===== src/rtl/mem_stage.sv =====
// mem_stage: load/store memory stage with an IDLE/WAIT request FSM, ack timeout and
// registered writeback outputs. Define MISALIGN_TRAP_EN to trap misaligned accesses.
`ifndef XLEN
`define XLEN 32
`endif
`ifndef XADDR
`define XADDR 5
`endif
`ifndef OPLEN
`define OPLEN 6
`endif
`ifndef L_OP
`define L_OP 7'b0000011
`endif
`ifndef S_OP
`define S_OP 7'b0100011
`endif
`ifndef B_OP
`define B_OP 7'b1100011
`endif
`ifndef JAL_OP
`define JAL_OP 7'b1101111
`endif
`ifndef JALR_OP
`define JALR_OP 7'b1100111
`endif

module mem_stage #(
  parameter int TIMEOUT_CYCLES = 64
) (
  input  logic                 i_clk,
  input  logic                 i_rst,
  input  logic                 i_valid,
  input  logic [`OPLEN:0]      i_opcode,
  input  logic [2:0]           i_funct3,
  input  logic [`XADDR-1:0]    i_rd_addr,
  input  logic [`XLEN-1:0]     i_alu_result,
  input  logic [`XLEN-1:0]     i_rs2_data,
  input  logic [`XLEN-1:0]     i_pc,
  output logic                 o_stall,
  output logic                 o_mem_req,
  output logic                 o_mem_we,
  output logic [`XLEN-1:0]     o_mem_addr,
  output logic [`XLEN-1:0]     o_mem_wdata,
  output logic [3:0]           o_mem_wstrb,
  input  logic                 i_mem_ack,
  input  logic [`XLEN-1:0]     i_mem_rdata,
  output logic                 or_valid,
  output logic [`OPLEN:0]      or_opcode,
  output logic [`XADDR-1:0]    or_rd_addr,
  output logic [`XLEN-1:0]     or_rd_data,
  output logic                 or_rd_wr_en,
  output logic                 or_bus_err,
  output logic                 or_misaligned
);

  localparam int XL = `XLEN;
  localparam int OL = `OPLEN + 1;
  localparam int RL = `XADDR;
  localparam int CW = (TIMEOUT_CYCLES > 1) ? $clog2(TIMEOUT_CYCLES) : 1;
  localparam logic [CW-1:0] CNT_LAST = CW'(TIMEOUT_CYCLES - 1);
  localparam logic [OL-1:0] OP_LOAD  = `L_OP;
  localparam logic [OL-1:0] OP_STORE = `S_OP;
  localparam logic [OL-1:0] OP_BR    = `B_OP;
  localparam logic [OL-1:0] OP_JAL   = `JAL_OP;
  localparam logic [OL-1:0] OP_JALR  = `JALR_OP;
  localparam logic [XL-1:0] LINK_INC = XL'(4);

  typedef enum logic {IDLE, WAIT} state_t;

  state_t          state_reg, state_next;
  logic [CW-1:0]   cnt_reg, cnt_next;

  // Captured request, held stable for the whole WAIT phase
  logic [XL-1:0]   alu_reg;
  logic [1:0]      off_reg;
  logic            we_reg;
  logic [XL-1:0]   wdata_reg;
  logic [3:0]      wstrb_reg;
  logic [2:0]      funct3_reg;
  logic [RL-1:0]   rd_reg;
  logic [OL-1:0]   opcode_reg;

  logic            valid_reg, valid_next;
  logic [OL-1:0]   out_opcode_reg, out_opcode_next;
  logic [RL-1:0]   out_rd_reg, out_rd_next;
  logic [XL-1:0]   data_reg, data_next;
  logic            wr_en_reg, wr_en_next;
  logic            bus_err_reg, bus_err_next;

  logic            is_load, is_store, is_mem, is_link, no_wb;
  logic            size_half, size_word, misaligned, issue;
  logic [1:0]      eff_off;
  logic            ack_done, timeout;
  logic [3:0]      st_wstrb;
  logic [XL-1:0]   st_wdata;
  logic [7:0]      rd_lane [4];
  logic [7:0]      load_byte;
  logic [15:0]     load_half;
  logic [XL-1:0]   load_data;

  assign is_load   = (i_opcode == OP_LOAD);
  assign is_store  = (i_opcode == OP_STORE);
  assign is_mem    = is_load || is_store;
  assign is_link   = (i_opcode == OP_JAL) || (i_opcode == OP_JALR);
  assign no_wb     = is_store || (i_opcode == OP_BR);
  assign size_half = (i_funct3[1:0] == 2'b01);
  assign size_word = i_funct3[1];

`ifdef MISALIGN_TRAP_EN
  assign misaligned = is_mem && ((size_half && i_alu_result[0]) ||
                                 (size_word && (i_alu_result[1:0] != 2'b00)));
`else
  assign misaligned = 1'b0;
`endif

  // Halves and words drop their low address bits; bytes keep the full offset
  always_comb begin
    eff_off = i_alu_result[1:0];
    if (size_word) begin
      eff_off = 2'b00;
    end else if (size_half) begin
      eff_off = {i_alu_result[1], 1'b0};
    end
  end

  assign issue    = (state_reg == IDLE) && i_valid && is_mem && !misaligned;
  assign ack_done = (state_reg == WAIT) && i_mem_ack;
  assign timeout  = (state_reg == WAIT) && !i_mem_ack && (cnt_reg == CNT_LAST);

  for (genvar gi = 0; gi < 4; gi++) begin : g_lane
    localparam logic [1:0] LANE = 2'(gi);
    assign st_wstrb[gi] = size_word ||
                          (size_half ? (eff_off[1] == LANE[1]) : (eff_off == LANE));
    assign st_wdata[8*gi +: 8] = size_word ? i_rs2_data[8*gi +: 8] :
                                 size_half ? i_rs2_data[8*(gi%2) +: 8] :
                                             i_rs2_data[7:0];
    assign rd_lane[gi] = i_mem_rdata[8*gi +: 8];
  end

  always_comb begin
    load_byte = rd_lane[off_reg];
    load_half = off_reg[1] ? i_mem_rdata[31:16] : i_mem_rdata[15:0];
    case (funct3_reg[1:0])
      2'b00:   load_data = {{(XL-8){!funct3_reg[2] && load_byte[7]}}, load_byte};
      2'b01:   load_data = {{(XL-16){!funct3_reg[2] && load_half[15]}}, load_half};
      default: load_data = i_mem_rdata;
    endcase
  end

  always_comb begin
    state_next = state_reg;
    cnt_next   = cnt_reg;
    case (state_reg)
      IDLE: begin
        if (issue) begin
          state_next = WAIT;
          cnt_next   = '0;
        end
      end
      WAIT: begin
        if (ack_done || timeout) begin
          state_next = IDLE;
        end else if (cnt_reg != CNT_LAST) begin
          cnt_next = cnt_reg + CW'(1);
        end
      end
      default: state_next = IDLE;
    endcase
  end

  // Stall also drops on the timeout cycle so the aborted access is not re-presented
  assign o_stall = issue || ((state_reg == WAIT) && !i_mem_ack && !timeout);

  always_comb begin
    valid_next      = 1'b0;
    out_opcode_next = '0;
    out_rd_next     = '0;
    data_next       = '0;
    wr_en_next      = 1'b0;
    bus_err_next    = 1'b0;
    if (state_reg == IDLE) begin
      if (i_valid && !issue) begin
        valid_next      = 1'b1;
        out_opcode_next = i_opcode;
        out_rd_next     = i_rd_addr;
        data_next       = is_link ? (i_pc + LINK_INC) : i_alu_result;
        wr_en_next      = !no_wb && (i_rd_addr != '0) && !misaligned;
      end
    end else if (ack_done || timeout) begin
      valid_next      = 1'b1;
      out_opcode_next = opcode_reg;
      out_rd_next     = rd_reg;
      data_next       = ((opcode_reg == OP_LOAD) && ack_done) ? load_data : alu_reg;
      bus_err_next    = timeout;
      wr_en_next      = (opcode_reg != OP_STORE) && (opcode_reg != OP_BR) &&
                        (rd_reg != '0) && !timeout;
    end
  end

  always_ff @(posedge i_clk or posedge i_rst) begin
    if (i_rst) begin
      state_reg  <= IDLE;
      cnt_reg    <= '0;
      alu_reg    <= '0;
      off_reg    <= '0;
      we_reg     <= 1'b0;
      wdata_reg  <= '0;
      wstrb_reg  <= '0;
      funct3_reg <= '0;
      rd_reg     <= '0;
      opcode_reg <= '0;
    end else begin
      state_reg <= state_next;
      cnt_reg   <= cnt_next;
      if (issue) begin
        alu_reg    <= i_alu_result;
        off_reg    <= eff_off;
        we_reg     <= is_store;
        wdata_reg  <= is_store ? st_wdata : '0;
        wstrb_reg  <= is_store ? st_wstrb : 4'b0000;
        funct3_reg <= i_funct3;
        rd_reg     <= i_rd_addr;
        opcode_reg <= i_opcode;
      end
    end
  end

  always_ff @(posedge i_clk or posedge i_rst) begin
    if (i_rst) begin
      valid_reg      <= 1'b0;
      out_opcode_reg <= '0;
      out_rd_reg     <= '0;
      data_reg       <= '0;
      wr_en_reg      <= 1'b0;
      bus_err_reg    <= 1'b0;
    end else begin
      valid_reg      <= valid_next;
      out_opcode_reg <= out_opcode_next;
      out_rd_reg     <= out_rd_next;
      data_reg       <= data_next;
      wr_en_reg      <= wr_en_next;
      bus_err_reg    <= bus_err_next;
    end
  end

`ifdef MISALIGN_TRAP_EN
  logic mis_reg;
  always_ff @(posedge i_clk or posedge i_rst) begin
    if (i_rst) begin
      mis_reg <= 1'b0;
    end else begin
      mis_reg <= (state_reg == IDLE) && i_valid && misaligned;
    end
  end
  assign or_misaligned = mis_reg;
`else
  assign or_misaligned = 1'b0;
`endif

  assign o_mem_req   = (state_reg == WAIT);
  assign o_mem_we    = we_reg;
  assign o_mem_addr  = {alu_reg[XL-1:2], 2'b00};
  assign o_mem_wdata = wdata_reg;
  assign o_mem_wstrb = wstrb_reg;

  assign or_valid    = valid_reg;
  assign or_opcode   = out_opcode_reg;
  assign or_rd_addr  = out_rd_reg;
  assign or_rd_data  = data_reg;
  assign or_rd_wr_en = wr_en_reg;
  assign or_bus_err  = bus_err_reg;

endmodule


===== config.mk =====
export PLATFORM = ihp-sg13g2
export DESIGN_NAME = mem_stage
export DESIGN_NICKNAME = d
export VERILOG_FILES = /design/src/rtl/mem_stage.sv
export SDC_FILE = /design/constraint.sdc
export NUM_CORES = 1
export LEC_CHECK = 0
export BUFFER_PORTS_ARGS = -buffer_cell sg13g2_buf_2
export CAP_MARGIN = 10
export CORE_MARGIN = 20
export CORE_UTILIZATION = 45
export CTS_BUF_LIST = sg13g2_buf_4 sg13g2_buf_8 sg13g2_buf_16
export DETAILED_ROUTE_END_ITERATION = 8
export PLACE_DENSITY_LB_ADDON = 0.12
export RECOVER_POWER = 25
export SYNTH_ARGS = -nofsm -noshare
export SYNTH_HDL_FRONTEND = slang
export SYNTH_SLANG_ARGS = --single-unit

===== constraint.sdc =====
create_clock -name i_clk -period 4.4 [get_ports i_clk]
set_input_delay 0.44 -clock i_clk [delete_from_list [all_inputs] [get_ports i_clk]]
set_output_delay 0.44 -clock i_clk [all_outputs]
set_load 0.01 [all_outputs]

===== ihp-sg13g2_excerpts/config.mk =====
# Some lines of ihp-sg13g2/config.mk
# A value set with ?= is a default, which the design's own settings replace.
export DONT_USE_CELLS += \
sg13g2_lgcp_1 \
sg13g2_sighold \
sg13g2_slgcp_1 \
sg13g2_dfrbp_2
export MIN_ROUTING_LAYER    ?= Metal2
export MAX_ROUTING_LAYER    ?= Metal5

===== ihp-sg13g2_excerpts/tech.lef =====
# Some lines of ihp-sg13g2/lef/sg13g2_tech.lef
LAYER Metal2
  TYPE ROUTING ;
  DIRECTION VERTICAL ;
  PITCH 0.48 ;
  WIDTH 0.20 ;
END Metal2
LAYER Metal3
  TYPE ROUTING ;
  DIRECTION HORIZONTAL ;
  PITCH 0.42 ;
  WIDTH 0.20 ;
END Metal3
LAYER Metal4
  TYPE ROUTING ;
  DIRECTION VERTICAL ;
  PITCH 0.48 ;
  WIDTH 0.20 ;
END Metal4
LAYER Metal5
  TYPE ROUTING ;
  DIRECTION HORIZONTAL ;
  PITCH 0.42 ;
  WIDTH 0.20 ;
END Metal5
# Some lines of ihp-sg13g2/lef/sg13g2_stdcell.lef
SITE CoreSite
  CLASS CORE ;
  SIZE 0.48 BY 3.78 ;
END CoreSite

===== ihp-sg13g2_excerpts/setRC.tcl =====
# Some lines of ihp-sg13g2/setRC.tcl
# Resistance in kohm and capacitance in pF, per um of wire. Final timing uses extracted values instead.
set_layer_rc -layer Metal2 -resistance 2.53519E-03 -capacitance 1.69121E-04
set_layer_rc -layer Metal3 -resistance 1.54329E-03 -capacitance 1.82832E-04
set_layer_rc -layer Metal4 -resistance 6.31424E-04 -capacitance 1.66454E-04
set_layer_rc -layer Metal5 -resistance 6.84051E-04 -capacitance 8.57431E-05
set_wire_rc -signal -resistance 2.07259E-03 -capacitance 1.73072E-04
set_wire_rc -clock -resistance 2.48603E-03 -capacitance 1.44812E-04

===== ihp-sg13g2_excerpts/cells.lib =====
/* Parts of the Liberty data used for synthesis and timing (excerpt, values as in the source).
   Cells: for some kinds of gate, the type with the most instances after synthesis of the first run.
   Some cells of the worst setup path after synthesis of the first run are included. Delay tables
   are given for some arcs of that path. The other tables are samples, cut to their first index
   points. Everything else is left out. */
/* ihp-sg13g2/lib/sg13g2_stdcell_typ_1p20V_25C.lib */
library (sg13g2_stdcell_typ_1p20V_25C) {
  delay_model : table_lookup;
  capacitive_load_unit (1,pf);
  leakage_power_unit : "1pW";
  time_unit : "1ns";
  voltage_unit : "1V";
  input_threshold_pct_fall : 50;
  input_threshold_pct_rise : 50;
  nom_temperature : 25;
  nom_voltage : 1.2;
  output_threshold_pct_fall : 50;
  output_threshold_pct_rise : 50;
  slew_lower_threshold_pct_fall : 20;
  slew_lower_threshold_pct_rise : 20;
  slew_upper_threshold_pct_fall : 80;
  slew_upper_threshold_pct_rise : 80;
  operating_conditions (sg13g2_stdcell_typ_1p20V_25C) {
    process : 1;
    temperature : 25;
    voltage : 1.2;
  }
  power_lut_template (POWER_7x7ds1) {
    variable_1 : input_transition_time;
    variable_2 : total_output_net_capacitance;
  }
  lu_table_template (TIMING_DELAY_7x7ds1) {
    variable_1 : input_net_transition;
    variable_2 : total_output_net_capacitance;
  }
  power_lut_template (passive_POWER_7x1ds1) {
    variable_1 : input_transition_time;
  }
  cell (sg13g2_buf_1) {
    area : 7.2576;
    cell_leakage_power : 110.317;
    pin (X) {
      direction : "output";
      function : "A";
    }
    pin (A) {
      direction : "input";
      capacitance : 0.00226339;
      rise_capacitance : 0.00229273;
      fall_capacitance : 0.00223405;
    }
  }
  cell (sg13g2_buf_2) {
    area : 9.072;
    pin (X) {
      direction : "output";
      function : "A";
      timing () {
        related_pin : "A";
        timing_sense : positive_unate;
        timing_type : combinational;
        cell_rise (TIMING_DELAY_7x7ds1) {
          index_1 ("0.0186, 0.0966, 0.174, 0.3294, 0.6408, 1.263, 2.5074");
          index_2 ("0.001, 0.0468, 0.078, 0.1296, 0.216, 0.36, 0.6");
          values ( \
            "0.0560683, 0.126202, 0.169967, 0.241918, 0.362315, 0.562233, 0.895548", \
            "0.0935084, 0.164723, 0.20844, 0.280341, 0.400506, 0.601202, 0.934418", \
            "0.117733, 0.190429, 0.234213, 0.306203, 0.42641, 0.626761, 0.960431", \
            "0.152792, 0.229717, 0.272788, 0.344359, 0.46425, 0.664215, 0.997503", \
            "0.200937, 0.287749, 0.330368, 0.401223, 0.520785, 0.719891, 1.05289", \
            "0.26609, 0.368462, 0.411913, 0.48229, 0.601108, 0.800279, 1.13212", \
            "0.354724, 0.48041, 0.528316, 0.600564, 0.719995, 0.917843, 1.24889" \
          );
        }
      }
    }
    pin (A) {
      direction : "input";
      capacitance : 0.00261926;
      rise_capacitance : 0.002663;
      fall_capacitance : 0.00257552;
    }
  }
  cell (sg13g2_dfrbpq_1) {
    area : 48.9888;
    cell_leakage_power : 510.516;
    pin (Q) {
      direction : "output";
      function : "IQ";
    }
    pin (CLK) {
      direction : "input";
      capacitance : 0.00276968;
      rise_capacitance : 0.00296935;
      fall_capacitance : 0.00253673;
      internal_power () {
        rise_power (passive_POWER_7x1ds1) {
          index_1 ("0.0186, 0.0966");
          values ( \
            "0.0110468, 0.0106605" \
          );
        }
      }
    }
    pin (D) {
      direction : "input";
      capacitance : 0.00141962;
      rise_capacitance : 0.00140953;
      fall_capacitance : 0.00142972;
    }
    pin (RESET_B) {
      direction : "input";
      capacitance : 0.00508666;
      rise_capacitance : 0.00509659;
      fall_capacitance : 0.00507838;
    }
    ff (IQ,IQN) {
      clear : "RESET_B'";
      clocked_on : "CLK";
      next_state : "D";
    }
  }
  cell (sg13g2_inv_1) {
    area : 5.4432;
    pin (Y) {
      direction : "output";
      function : "!(A)";
      timing () {
        related_pin : "A";
        timing_sense : negative_unate;
        timing_type : combinational;
        cell_rise (TIMING_DELAY_7x7ds1) {
          index_1 ("0.0186, 0.0966, 0.174, 0.3294, 0.6408, 1.263, 2.5074");
          index_2 ("0.001, 0.0234, 0.039, 0.0648, 0.108, 0.18, 0.3");
          values ( \
            "0.0205647, 0.0848969, 0.128137, 0.199515, 0.318905, 0.518173, 0.849492", \
            "0.0398334, 0.127379, 0.172342, 0.243951, 0.363448, 0.563548, 0.894211", \
            "0.0494593, 0.16103, 0.211237, 0.285953, 0.405855, 0.604919, 0.93662", \
            "0.06145, 0.213087, 0.276414, 0.363301, 0.491278, 0.693125, 1.02497", \
            "0.0755205, 0.288689, 0.374069, 0.487653, 0.64212, 0.86334, 1.20383", \
            "0.0904964, 0.386189, 0.508826, 0.663145, 0.869187, 1.1435, 1.52963", \
            "0.103076, 0.507299, 0.680755, 0.904929, 1.19043, 1.56201, 2.05537" \
          );
        }
      }
    }
    pin (A) {
      direction : "input";
      capacitance : 0.00286745;
      rise_capacitance : 0.0029192;
      fall_capacitance : 0.00281571;
    }
  }
  cell (sg13g2_nand2_1) {
    area : 7.2576;
    cell_leakage_power : 81.2456;
    pin (Y) {
      direction : "output";
      function : "!(A*B)";
    }
    pin (A) {
      direction : "input";
      capacitance : 0.00288593;
      rise_capacitance : 0.00292764;
      fall_capacitance : 0.00284422;
    }
    pin (B) {
      direction : "input";
      capacitance : 0.00297812;
      rise_capacitance : 0.00309603;
      fall_capacitance : 0.0028602;
    }
  }
  cell (sg13g2_o21ai_1) {
    area : 9.072;
    cell_leakage_power : 126.64;
    pin (Y) {
      direction : "output";
      function : "!((A1+A2)*B1)";
      internal_power () {
        related_pin : "B1";
        rise_power (POWER_7x7ds1) {
          index_1 ("0.0186, 0.0966, 0.174");
          index_2 ("0.001, 0.0234");
          values ( \
            "0.00172614, 0.00224959", \
            "0.00156982, 0.00200902", \
            "0.00172095, 0.00186158" \
          );
        }
      }
    }
    pin (A1) {
      direction : "input";
      capacitance : 0.00337155;
      rise_capacitance : 0.00346418;
      fall_capacitance : 0.00327892;
    }
    pin (A2) {
      direction : "input";
      capacitance : 0.0033406;
      rise_capacitance : 0.00352754;
      fall_capacitance : 0.00315366;
    }
    pin (B1) {
      direction : "input";
      capacitance : 0.00320963;
      rise_capacitance : 0.00329962;
      fall_capacitance : 0.00311964;
    }
  }
  cell (sg13g2_or3_1) {
    area : 12.7008;
    pin (X) {
      direction : "output";
      function : "(A+B+C)";
      timing () {
        related_pin : "A";
        timing_sense : positive_unate;
        timing_type : combinational;
        cell_fall (TIMING_DELAY_7x7ds1) {
          index_1 ("0.0186, 0.0966, 0.174, 0.3294, 0.6408, 1.263, 2.5074");
          index_2 ("0.001, 0.0234, 0.039, 0.0648, 0.108, 0.18, 0.3");
          values ( \
            "0.132965, 0.207909, 0.245782, 0.305111, 0.401713, 0.561634, 0.828192", \
            "0.159973, 0.235072, 0.273302, 0.332383, 0.429097, 0.589222, 0.855583", \
            "0.178827, 0.255109, 0.293378, 0.352727, 0.449475, 0.60967, 0.876495", \
            "0.206622, 0.286128, 0.324857, 0.384753, 0.481679, 0.642128, 0.908467", \
            "0.24427, 0.330144, 0.37013, 0.430836, 0.528326, 0.689079, 0.955634", \
            "0.289258, 0.387902, 0.430569, 0.492616, 0.591322, 0.751431, 1.01868", \
            "0.342983, 0.462711, 0.511699, 0.57969, 0.682165, 0.843963, 1.11106" \
          );
        }
      }
    }
    pin (A) {
      direction : "input";
      capacitance : 0.00259423;
      rise_capacitance : 0.00260481;
      fall_capacitance : 0.00258366;
    }
    pin (B) {
      direction : "input";
      capacitance : 0.00252763;
      rise_capacitance : 0.00256438;
      fall_capacitance : 0.00249088;
    }
    pin (C) {
      direction : "input";
      capacitance : 0.00240308;
      rise_capacitance : 0.00249939;
      fall_capacitance : 0.00230678;
    }
  }
}

# Word level (Yosys, flattened, before mapping)
# Index checks and enable logic that the tools add are counted.
# classes
n_addsub,2
order_cmp,1
eq_ne,18
mux,43
bitwise_logic,3
n_reduce_logical,33
# ops
operator,n
32-bit 2-to-1 mux,6
32-bit one-hot mux with 2 select lines,1
8-bit 2-to-1 mux,6
32-bit by 3-bit adder with 32-bit output (second input constant),1
7-bit equality test (second input constant),3
7-bit 2-to-1 mux,3
6-bit 2-to-1 mux,3
8-bit binary-select mux with 2-bit select,1
16-bit 2-to-1 mux,1
1-bit 2-to-1 mux,15
5-bit 2-to-1 mux,3
7-bit by 2-bit equality test with 1-bit output (second input constant),2
1-bit logical AND,14
6-bit one-hot mux with 2 select lines,1
5-bit nonzero test,2
1-bit logical OR,9
7-bit by 6-bit equality test with 1-bit output (second input constant),1
7-bit by 6-bit inequality test with 1-bit output (second input constant),1
7-bit inequality test (second input constant),1
6-bit by 1-bit adder with 6-bit output (second input constant),1
2-bit by 1-bit equality test with 1-bit output (second input constant),3
6-bit equality test (second input constant),1
6-bit inequality test (second input constant),1
1-bit logical NOT,5
11 further kinds,15
# totals
reg_bits,140
inputBits,147
out_inout_bits,119
elab_cells,116

# Logic depth before layout (Yosys ltp)
# Gate-level depths: netlist of the first run.
# depth
depth_word,9
mapped_depth,9
mapped_depth_nobuf,5

# Worst setup path before layout of the first run
# OpenSTA, ideal clock, no wires.
# synth_timing
path_type,input port to output port
from,input port i_opcode[2]
to,output port o_stall
arrival_time_ps,1078
required_ps,3960
slack_ps,2882
path_stages,6
n_path_buf,2
cell_sequence,or3_1 > buf_2 > nor3_1 > buf_2 > o21ai_1 > inv_1
# synth_via
elab_chain_cells,4
elab_cells_between_ends,5
# synth_lines
element,line,text
"start, declared",34,"input logic [`OPLEN:0] i_opcode,"
7-bit by 2-bit equality test with 1-bit output or 7-bit by 6-bit equality test with 1-bit output (tied branches),"102, 103",
1-bit logical OR *,104,assign is_mem = is_load || is_store;
1-bit logical AND *,127,assign issue = (state_reg == IDLE) && i_valid && is_mem && !misaligned;
1-bit logical OR *,173,assign o_stall = issue || ((state_reg == WAIT) && !i_mem_ack && !timeout);
"end, declared",40,"output logic o_stall,"
# Mark *: on every way between the ends. The rest lies on a longest branch, timed or not.

# Worst setup path in the final report of the first run
# layout_timing
from,input port i_opcode[4]
to,register data_reg[18] (netlist: or_rd_data[18])
# layout_via
elab_chain_cells,7
elab_cells_between_ends,12
# layout_lines
element,line,text
7-bit by 2-bit equality test with 1-bit output or 7-bit by 6-bit equality test with 1-bit output (tied branches),"102, 103",
1-bit logical OR,104,
1-bit logical AND,127,
1-bit logical NOT,183,if (i_valid && !issue) begin
1-bit logical AND,183,
32-bit 2-to-1 mux *,183,
32-bit 2-to-1 mux *,182,if (state_reg == IDLE) begin
named net data_next[18],87,"logic [XL-1:0] data_reg, data_next;"
"end signal, assigned",241,data_reg <= data_next;
"end, declared",87,
# The timed path passes the listed nets; every way through them passes the cells marked *.
# A chain may end at the register's enable or synchronous reset.

# Use of the excerpt's cells after synthesis of the first run
# synth_cell_usage
lib_cell,n,area_um2
dfrbpq_1,140,6858.4
o21ai_1,101,916.3
nand2_1,70,508.0
buf_1,67,486.3
inv_1,57,310.3
buf_2,31,281.2
or3_1,7,88.9
types not in the excerpt (28),430,5086.3
total,903,14535.7

# Worst setup path after synthesis of the first run, arc by arc
# OpenSTA, ideal clock, no wires.
# synth_launch
path_type,input port to output port
port_arrival_ns,0.4400
# synth_path_arcs
lib_cell,arc,edge_in_out,input_transition_ns,output_load_pF,cell_delay_ns,out_arrival_ns
or3_1,A -> X,fall -> fall,0.0000,0.0026,0.1318,0.5718
buf_2,A -> X,fall -> fall,0.0329,0.0113,0.0815,0.6533
nor3_1,B -> Y,fall -> rise,0.0310,0.0027,0.0902,0.7435
buf_2,A -> X,rise -> rise,0.0777,0.0268,0.1243,0.8678
o21ai_1,A2 -> Y,rise -> fall,0.0665,0.0140,0.1128,0.9806
inv_1,A -> Y,fall -> rise,0.1080,0.0149,0.0979,1.0785
# synth_capture
arrival_time_ns,1.0785
required_ns,3.9600
slack_ns,2.8815

==> results.md, run 1 <==
- Routed length on Metal2: 19,300 um
- Most frequent cell after synthesis: dfrbpq_1
- End of the worst hold path: rd_reg[0]
- Count of distinct cell types in the synthesized netlist: 35
- Total number of clock tree sinks: 140
- Average instance area after synthesis: 16.1 um^2
- Ant. Diodes: 0
- Total power density per cell area: 224 mW/mm^2
- Number of setup violations in the final report: 0
- Result of the run: complete, but fails checks
- FF-to-FF path depth: 5
- Initial drt markers: 311
- Peak supply drop: 0.00433 V
- Overall power consumption: 4.07 mW
- Total clock buffers created by CTS: 49
- Post-synthesis sequential area ratio: 0.472
- First-pass GRT wire length: 57,500 um
- Max_slew headroom: 0.697
- Placer's final routability congestion estimate: 0.579
- Final Hold Violating Endpoints: 0
- Number of max-cap violations: 0
- Endpoint type of the worst setup path: flip-flop
- FF+latch area: 0.00686 mm^2
- First-pass iteration count of the detailed router: 4
- Resized cells post-CTS: 0
- Clock latency on the worst-skew pair: 370 ps
- RSZ-0062 raised after global routing: false
- Static power due to leakage: 920 nW
- Area growth, synth to finish: 24.9%
- Grt ovf: 0
- Routed wl Metal4: 1230 um
- Core outline area: 0.0312 mm^2
- Worst setup path class: in2reg
- DPL Wire Length: 32,100 um
- Worst-path clk slew: 30 ps
- Cells taking the most area after synthesis: dfrbpq_1, mux2_1, o21ai_1
- Synthesis warning total: 1
- Clk root buf: buf_8
- Max-fanout violation count: 1
- Die height: 220 um
- Top achievable clock speed: 450 MHz
- Chip Width: 220 um
- FF-to-FF setup slack: 2560 ps
- Slew at the pin closest to its max-slew limit: 759 ps
- Ranking of synthesized cells by instance count: dfrbpq_1, o21ai_1, nand2_1
- Top-area cell type share of the netlist area: 0.472
- DIE AREA: 0.0483 mm^2
- Cell area after synthesis: 0.0145 mm^2
- Final Worst Setup Slack: 2180 ps
- Number of fill cells: 1,768
- Yosys reg bits: 140
- # rows: 46
- Required @ worst endpoint: 4650 ps
- Critical-path maximum fanout: 8
- Cell type with the largest total area after synthesis: dfrbpq_1
- Post-route non-filler standard cell count: 1,216
- Average wire per standard cell: 32.1 um
- Number of buffers inserted for hold repair after clock tree synthesis: 0
- TritonCTS clock tree: done
- Number of placed I/O pins: 266
- Number of remaining DRC errors: 0
- Number of slew-limit violations in the final report: 0
- DP Worst Slack: 1810 ps
- Metal3 wire len: 18,400 um
- Post-CTS setup buffer count: 0
- Number of standard cells after synthesis: 903
- Critical Path AT: 2480 ps
- Vias in the first global route: 7,949
- Failing checks: max-fanout violations
- Final cycle utilization of the critical path: 0.505
- Final Core Density: 0.582
- GRT Total Usage: 0.106
- Antenna-violating nets left: 0
- Endpoint of the worst register-to-register path: or_rd_data[30]
- Type of origin of the critical path: input pin
- Total routed wirelength: 39,000 um
- Worst clock skew on the final layout: 9.74 ps
- Hold_sp: i_rd_addr[0]
- H-tree Lvls: 5
- Number of cells after detailed placement: 1,155
- FF-to-FF Start: opcode_reg[0]
- Total number of nets in the final design: 1,353
- Multi-input combinational cell area: 0.00639 mm^2
- Hold Path Depth: 3
- Drt via density: 6.09
- Vias after detailed routing: 7,411
- Worst hold-check path type: in2reg
- Initial Utilization: 0.466
- Ys flop type: dfrbpq_1
- Largest buffer count on any clock path: 3
- Number of port buffers: 262
- Number of well-tap cells placed: 0
- Proportion of layout cells with a drive suffix above 1: 0.229
- Clock period minus final worst setup slack: 2220 ps
- Summed negative setup slack over all endpoints: 0 ps
- Maximum number of pins on one net before global-route repair: 17
- Initial antenna violation count: 0
metrics by stage:
stage,hold WS [ps],area (um^2)
2_1_floorplan,265,14600
3_3_place_gp,275,16700
3_5_place_dp,277,16700
4_1_cts,229,18200
5_1_grt,227,18200
6_report,255,18200
routing by layer:
layer,share of wire,track usage,vias to the layer above
Metal1,-,-,3853
Metal2,0.50,0.246,3426
Metal3,0.47,0.182,132
Metal4,0.032,0.00496,0
Metal5,0,0,-
cell type report:
class / instances / share of cell area
Clock buffer: 49 / 0.0828
Clock inverter: 12 / 0.00360
Inverter: 57 / 0.0171
Multi-Input combinational cell: 595 / 0.352
Sequential cell: 140 / 0.378
Tie cell: 3 / 0.00120
Timing Repair Buffer: 360 / 0.166
where the power goes:
group	internal, mW	switching, mW
clock	1.08	0.464
combinational	0.217	0.280
sequential	1.95	0.0721
total	3.25	0.816
worst max-delay path, stage by stage:
cell	delay, ps
buf_1	60
nand3b_1	280
nor3_1	680
buf_1	310
buf_1	190
buf_1	190
nand2_1	90
mux2_1	120
a21o_1	100
cell families (layout without fill, tap and decap cells):
logic type / Yosys count / count (layout) / synth area share
simple gates: 278 / 278 / 0.178
compound gates: 237 / 237 / 0.166
mux: 60 / 60 / 0.0749
xor+xnor: 20 / 20 / 0.0200
other cells: 1 / 3 / 0.000499
flops: 140 / 140 / 0.472
buf+inv: 167 / 478 / 0.0880
worst max path at each step:
stage,from,end,slack [ps],depth (start not counted)
finish,i_opcode[4],or_rd_data[18],2180,9
global route,i_opcode[4],or_rd_data[18],2000,9
CTS,i_opcode[4],or_rd_data[18],2200,9
detailed placement,i_opcode[4],or_rd_data[18],1810,9
global placement,i_opcode[4],or_rd_data[18],1870,9
floorplan,i_rst,alu_reg[0],1360,1
layout by cell type (no fill, tap or decap), drive strengths merged:
master	Yosys	layout
and2	4	4
o21ai	101	101
mux2	60	60
dfrbpq	140	140
nor2b	34	34
or3	7	7
inv	57	69
nor4	17	17
nand2b	11	11
nor3	16	16
and3	3	3
nand4	11	11
or2	7	7
nand2	72	72
xor2	10	10
nand3	54	54
xnor2	10	10
or4	1	1
and4	13	13
tielo	1	3
nand3b	3	3
a221oi	15	15
a21o	34	34
nor2	25	25
a21oi	54	54
a22oi	33	33
buf	110	409
No activity file was read; power rests on OpenSTA's default activity.
==> run 2: changes to the inputs <==
- clock period: 4.4 -> 1.92 ns (I/O delays scaled with it)
==> run 2 against run 1 <==
  * Clock skew shrank 2.2 ps
  * The run still ends with max-fanout violations unresolved
  * Critical path depth shrank 2
  * Routed wire length grew 1.2%
  * Combinational power grew 140%
  * Via count grew 1.4%
  * Worst setup slack lost 1900 ps
  * Critical path type is now reg2out
==> results.md, run 2 (same netlist as run 1, synthesis figures left out) <==
- Resized cells post-CTS: 0 (unchanged)
- Highest-count cells in the layout ignoring fill and taps: buf_2, dfrbpq_1, buf_1 (unchanged)
- Top achievable clock speed: 591 MHz
- Vias after detailed routing: 7,514 (was 7,411)
- Ant. Diodes: 0 (unchanged)
- Required @ worst endpoint: 1730 ps (was 4650 ps)
- Critical-path maximum fanout: 8 (unchanged)
- FF-to-FF Start: opcode_reg[2] (was opcode_reg[0])
- Proportion of layout cells with a drive suffix above 1: 0.260 (was 0.229)
- Worst hold-check path type: in2reg (unchanged)
- Clock period minus final worst setup slack: 1690 ps
- Routed wl Metal4: 992 um (was 1230 um)
- Critical Path AT: 1500 ps (was 2480 ps)
- TritonCTS clock tree: done (unchanged)
- Number of port buffers: 262 (unchanged)
- Total routed wirelength: 39,500 um (was 39,000 um)
- Cell family with most CP delay: buffers and inverters (was simple AND/OR/NAND/NOR gates)
- Total power density per cell area: 502 mW/mm^2 (was 224 mW/mm^2)
- Type of origin of the critical path: flip-flop (was input pin)
- GRT Total Usage: 0.107 (was 0.106)
- Worst-path clk slew: 20 ps (was 30 ps)
- Most common library cell in the layout ignoring fill and taps: buf_2 (unchanged)
- Number of placed I/O pins: 266 (unchanged)
- Number of well-tap cells placed: 0 (unchanged)
- Clk root buf: buf_8 (unchanged)
- Endpoint of the worst register-to-register path: or_rd_data[19] (was or_rd_data[30])
- Number of slew-limit violations in the final report: 0 (unchanged)
- Final Hold Violating Endpoints: 0 (unchanged)
- Grt ovf: 0 (unchanged)
- H-tree Lvls: 5 (unchanged)
- Area growth, synth to finish: 28.5% (was 24.9%)
- CP Launch Point: o_mem_req (was i_opcode[4])
- DPL Wire Length: 32,600 um (was 32,100 um)
- Peak supply drop: 0.00817 V (was 0.00433 V)
- Largest buffer count on any clock path: 3 (unchanged)
- Number of fill cells: 1,715 (was 1,768)
- Metal3 wire len: 18,600 um (was 18,400 um)
- Number of remaining DRC errors: 0 (unchanged)
- FF-to-FF setup slack: 410 ps (was 2560 ps)
- Vias in the first global route: 8,055 (was 7,949)
- Initial Utilization: 0.466 (unchanged)
- Endpoint type of the worst setup path: output pin (was flip-flop)
- Worst Hold Margin: 17.8 ps (was 255 ps)
- Chain of cells forming the critical path: buf_1, and2_1, buf_1, a21oi_2, o21ai_1, inv_1, buf_2 (was buf_1, nand3b_1, nor3_1, buf_1, buf_1, buf_1, nand2_1, mux2_1, a21o_1)
- Die height: 220 um (unchanged)
- Max_slew headroom: 0.877 (was 0.697)
- Result of the run: complete, but fails checks (unchanged)
- FF-to-FF path depth: 7 (was 5)
- Multi-input combinational cell area: 0.00639 mm^2 (about the same)
- Drt via density: 5.98 (was 6.09)
- Failing checks: max-fanout violations (unchanged)
- First-pass GRT wire length: 57,900 um (was 57,500 um)
- Clock latency on the worst-skew pair: 370 ps (about the same)
- Hold Path Depth: 3 (unchanged)
- Total clock buffers created by CTS: 49 (unchanged)
- Summed negative setup slack over all endpoints: 0 ps (unchanged)
- End of the worst hold path: o_mem_wdata[0] (was rd_reg[0])
- Number of max-cap violations: 0 (unchanged)
- Buf/Inv on CP: 4 (unchanged)
- First-pass iteration count of the detailed router: 4 (unchanged)
- Final cycle utilization of the critical path: 0.881
- Chip Width: 220 um (unchanged)
- DIE AREA: 0.0483 mm^2 (unchanged)
- Worst setup path class: reg2out (was in2reg)
- CP max-delay cell: dfrbpq_1 (was nor3_1)
- Average wire per standard cell: 31.4 um (was 32.1 um)
- Core outline area: 0.0312 mm^2 (unchanged)
- Antenna-violating nets left: 0 (unchanged)
- Total number of clock tree sinks: 140 (unchanged)
- # rows: 46 (unchanged)
- Number of setup violations in the final report: 0 (unchanged)
- RSZ-0062 raised after global routing: false (unchanged)
- Maximum number of pins on one net before global-route repair: 17 (unchanged)
- Worst clock skew on the final layout: 7.51 ps (was 9.74 ps)
- Initial antenna violation count: 0 (unchanged)
- Static power due to leakage: 900 nW (was 920 nW)
- Hold_sp: i_rs2_data[0] (was i_rd_addr[0])
- Routed length on Metal2: 19,900 um (was 19,300 um)
- Initial drt markers: 374 (was 311)
- Longest individual stage delay on the worst path: 220 ps (was 680 ps)
- Max-fanout violation count: 1 (unchanged)
- FF+latch area: 0.00686 mm^2 (unchanged)
- Slew at the pin closest to its max-slew limit: 307 ps (was 759 ps)
- Placer's final routability congestion estimate: 0.581 (was 0.579)
- Total number of nets in the final design: 1,393 (was 1,353)
- Critical path's most frequent cell: buf_1 (unchanged)
[run 2: cell types whose count changed in the layout (fill, tap and decap cells not counted), sizes merged]
cell         before  now
buf             409  434
dlygate4sd3       0   15
[run 2: worst max path at each step]
stage	endpoint	slack (ps)	cells after the start
after detailed placement	or_rd_data[18]	260	9
after floorplan	alu_reg[0]	300	1
after CTS	o_stall	130	8
final	o_stall	230	7
after global placement	or_rd_data[18]	290	9
after global routing	o_stall	50	7
[run 2: worst reg2reg max path: stages, from the launching register on]
cell,delay [ps]
dfrbpq_1,180
nand3b_1,180
nor4_2,270
buf_1,250
buf_1,220
o21ai_1,90
a22oi_1,110
a21o_1,100
[run 2: area by class of cell]
class | instances | area share
Tie cell | 3 | 0.00117
Timing Repair Buffer | 400 | 0.189
Inverter | 57 | 0.0166
Clock buffer | 49 | 0.0805
Sequential cell | 140 | 0.367
Multi-Input combinational cell | 595 | 0.342
Clock inverter | 12 | 0.00350
[run 2: what timing repair did]
action / CTS / global route
setup buffers: 0 / 2
hold buffers: 11 / 4
endpoints found under the setup margin: 0 / 1
endpoints found under the hold margin: 13 / 4
[run 2: where the power goes]
group,switching [mW],internal [mW]
sequential,0.167,4.46
combinational,0.646,0.543
clock,1.07,2.49
[run 2: per-stage QoR]
| stage | std cells | util | worst slack, ps | power, mW | area, um^2 |
|---|---|---|---|---|---|
| after floorplan | 905 | - | 299 | 5.26 | 14600 |
| after global placement | 1178 | 0.540 | 286 | 5.82 | 16800 |
| after detailed placement | 1178 | 0.540 | 259 | 5.83 | 16800 |
| after CTS | 1250 | 0.596 | 132 | 9.41 | 18600 |
| after global routing | 1256 | 0.599 | 47.5 | 9.70 | 18700 |
| final | 1256 | 0.599 | 228 | 9.37 | 18700 |
[run 2: layer usage]
metal   part of all wire  vias to the layer above  track usage
Metal5           0.00051                        -            0
Metal4             0.025                        6      0.00275
Metal3              0.47                      125        0.182
Metal2              0.50                     3447        0.252
Metal1                 -                     3936            -
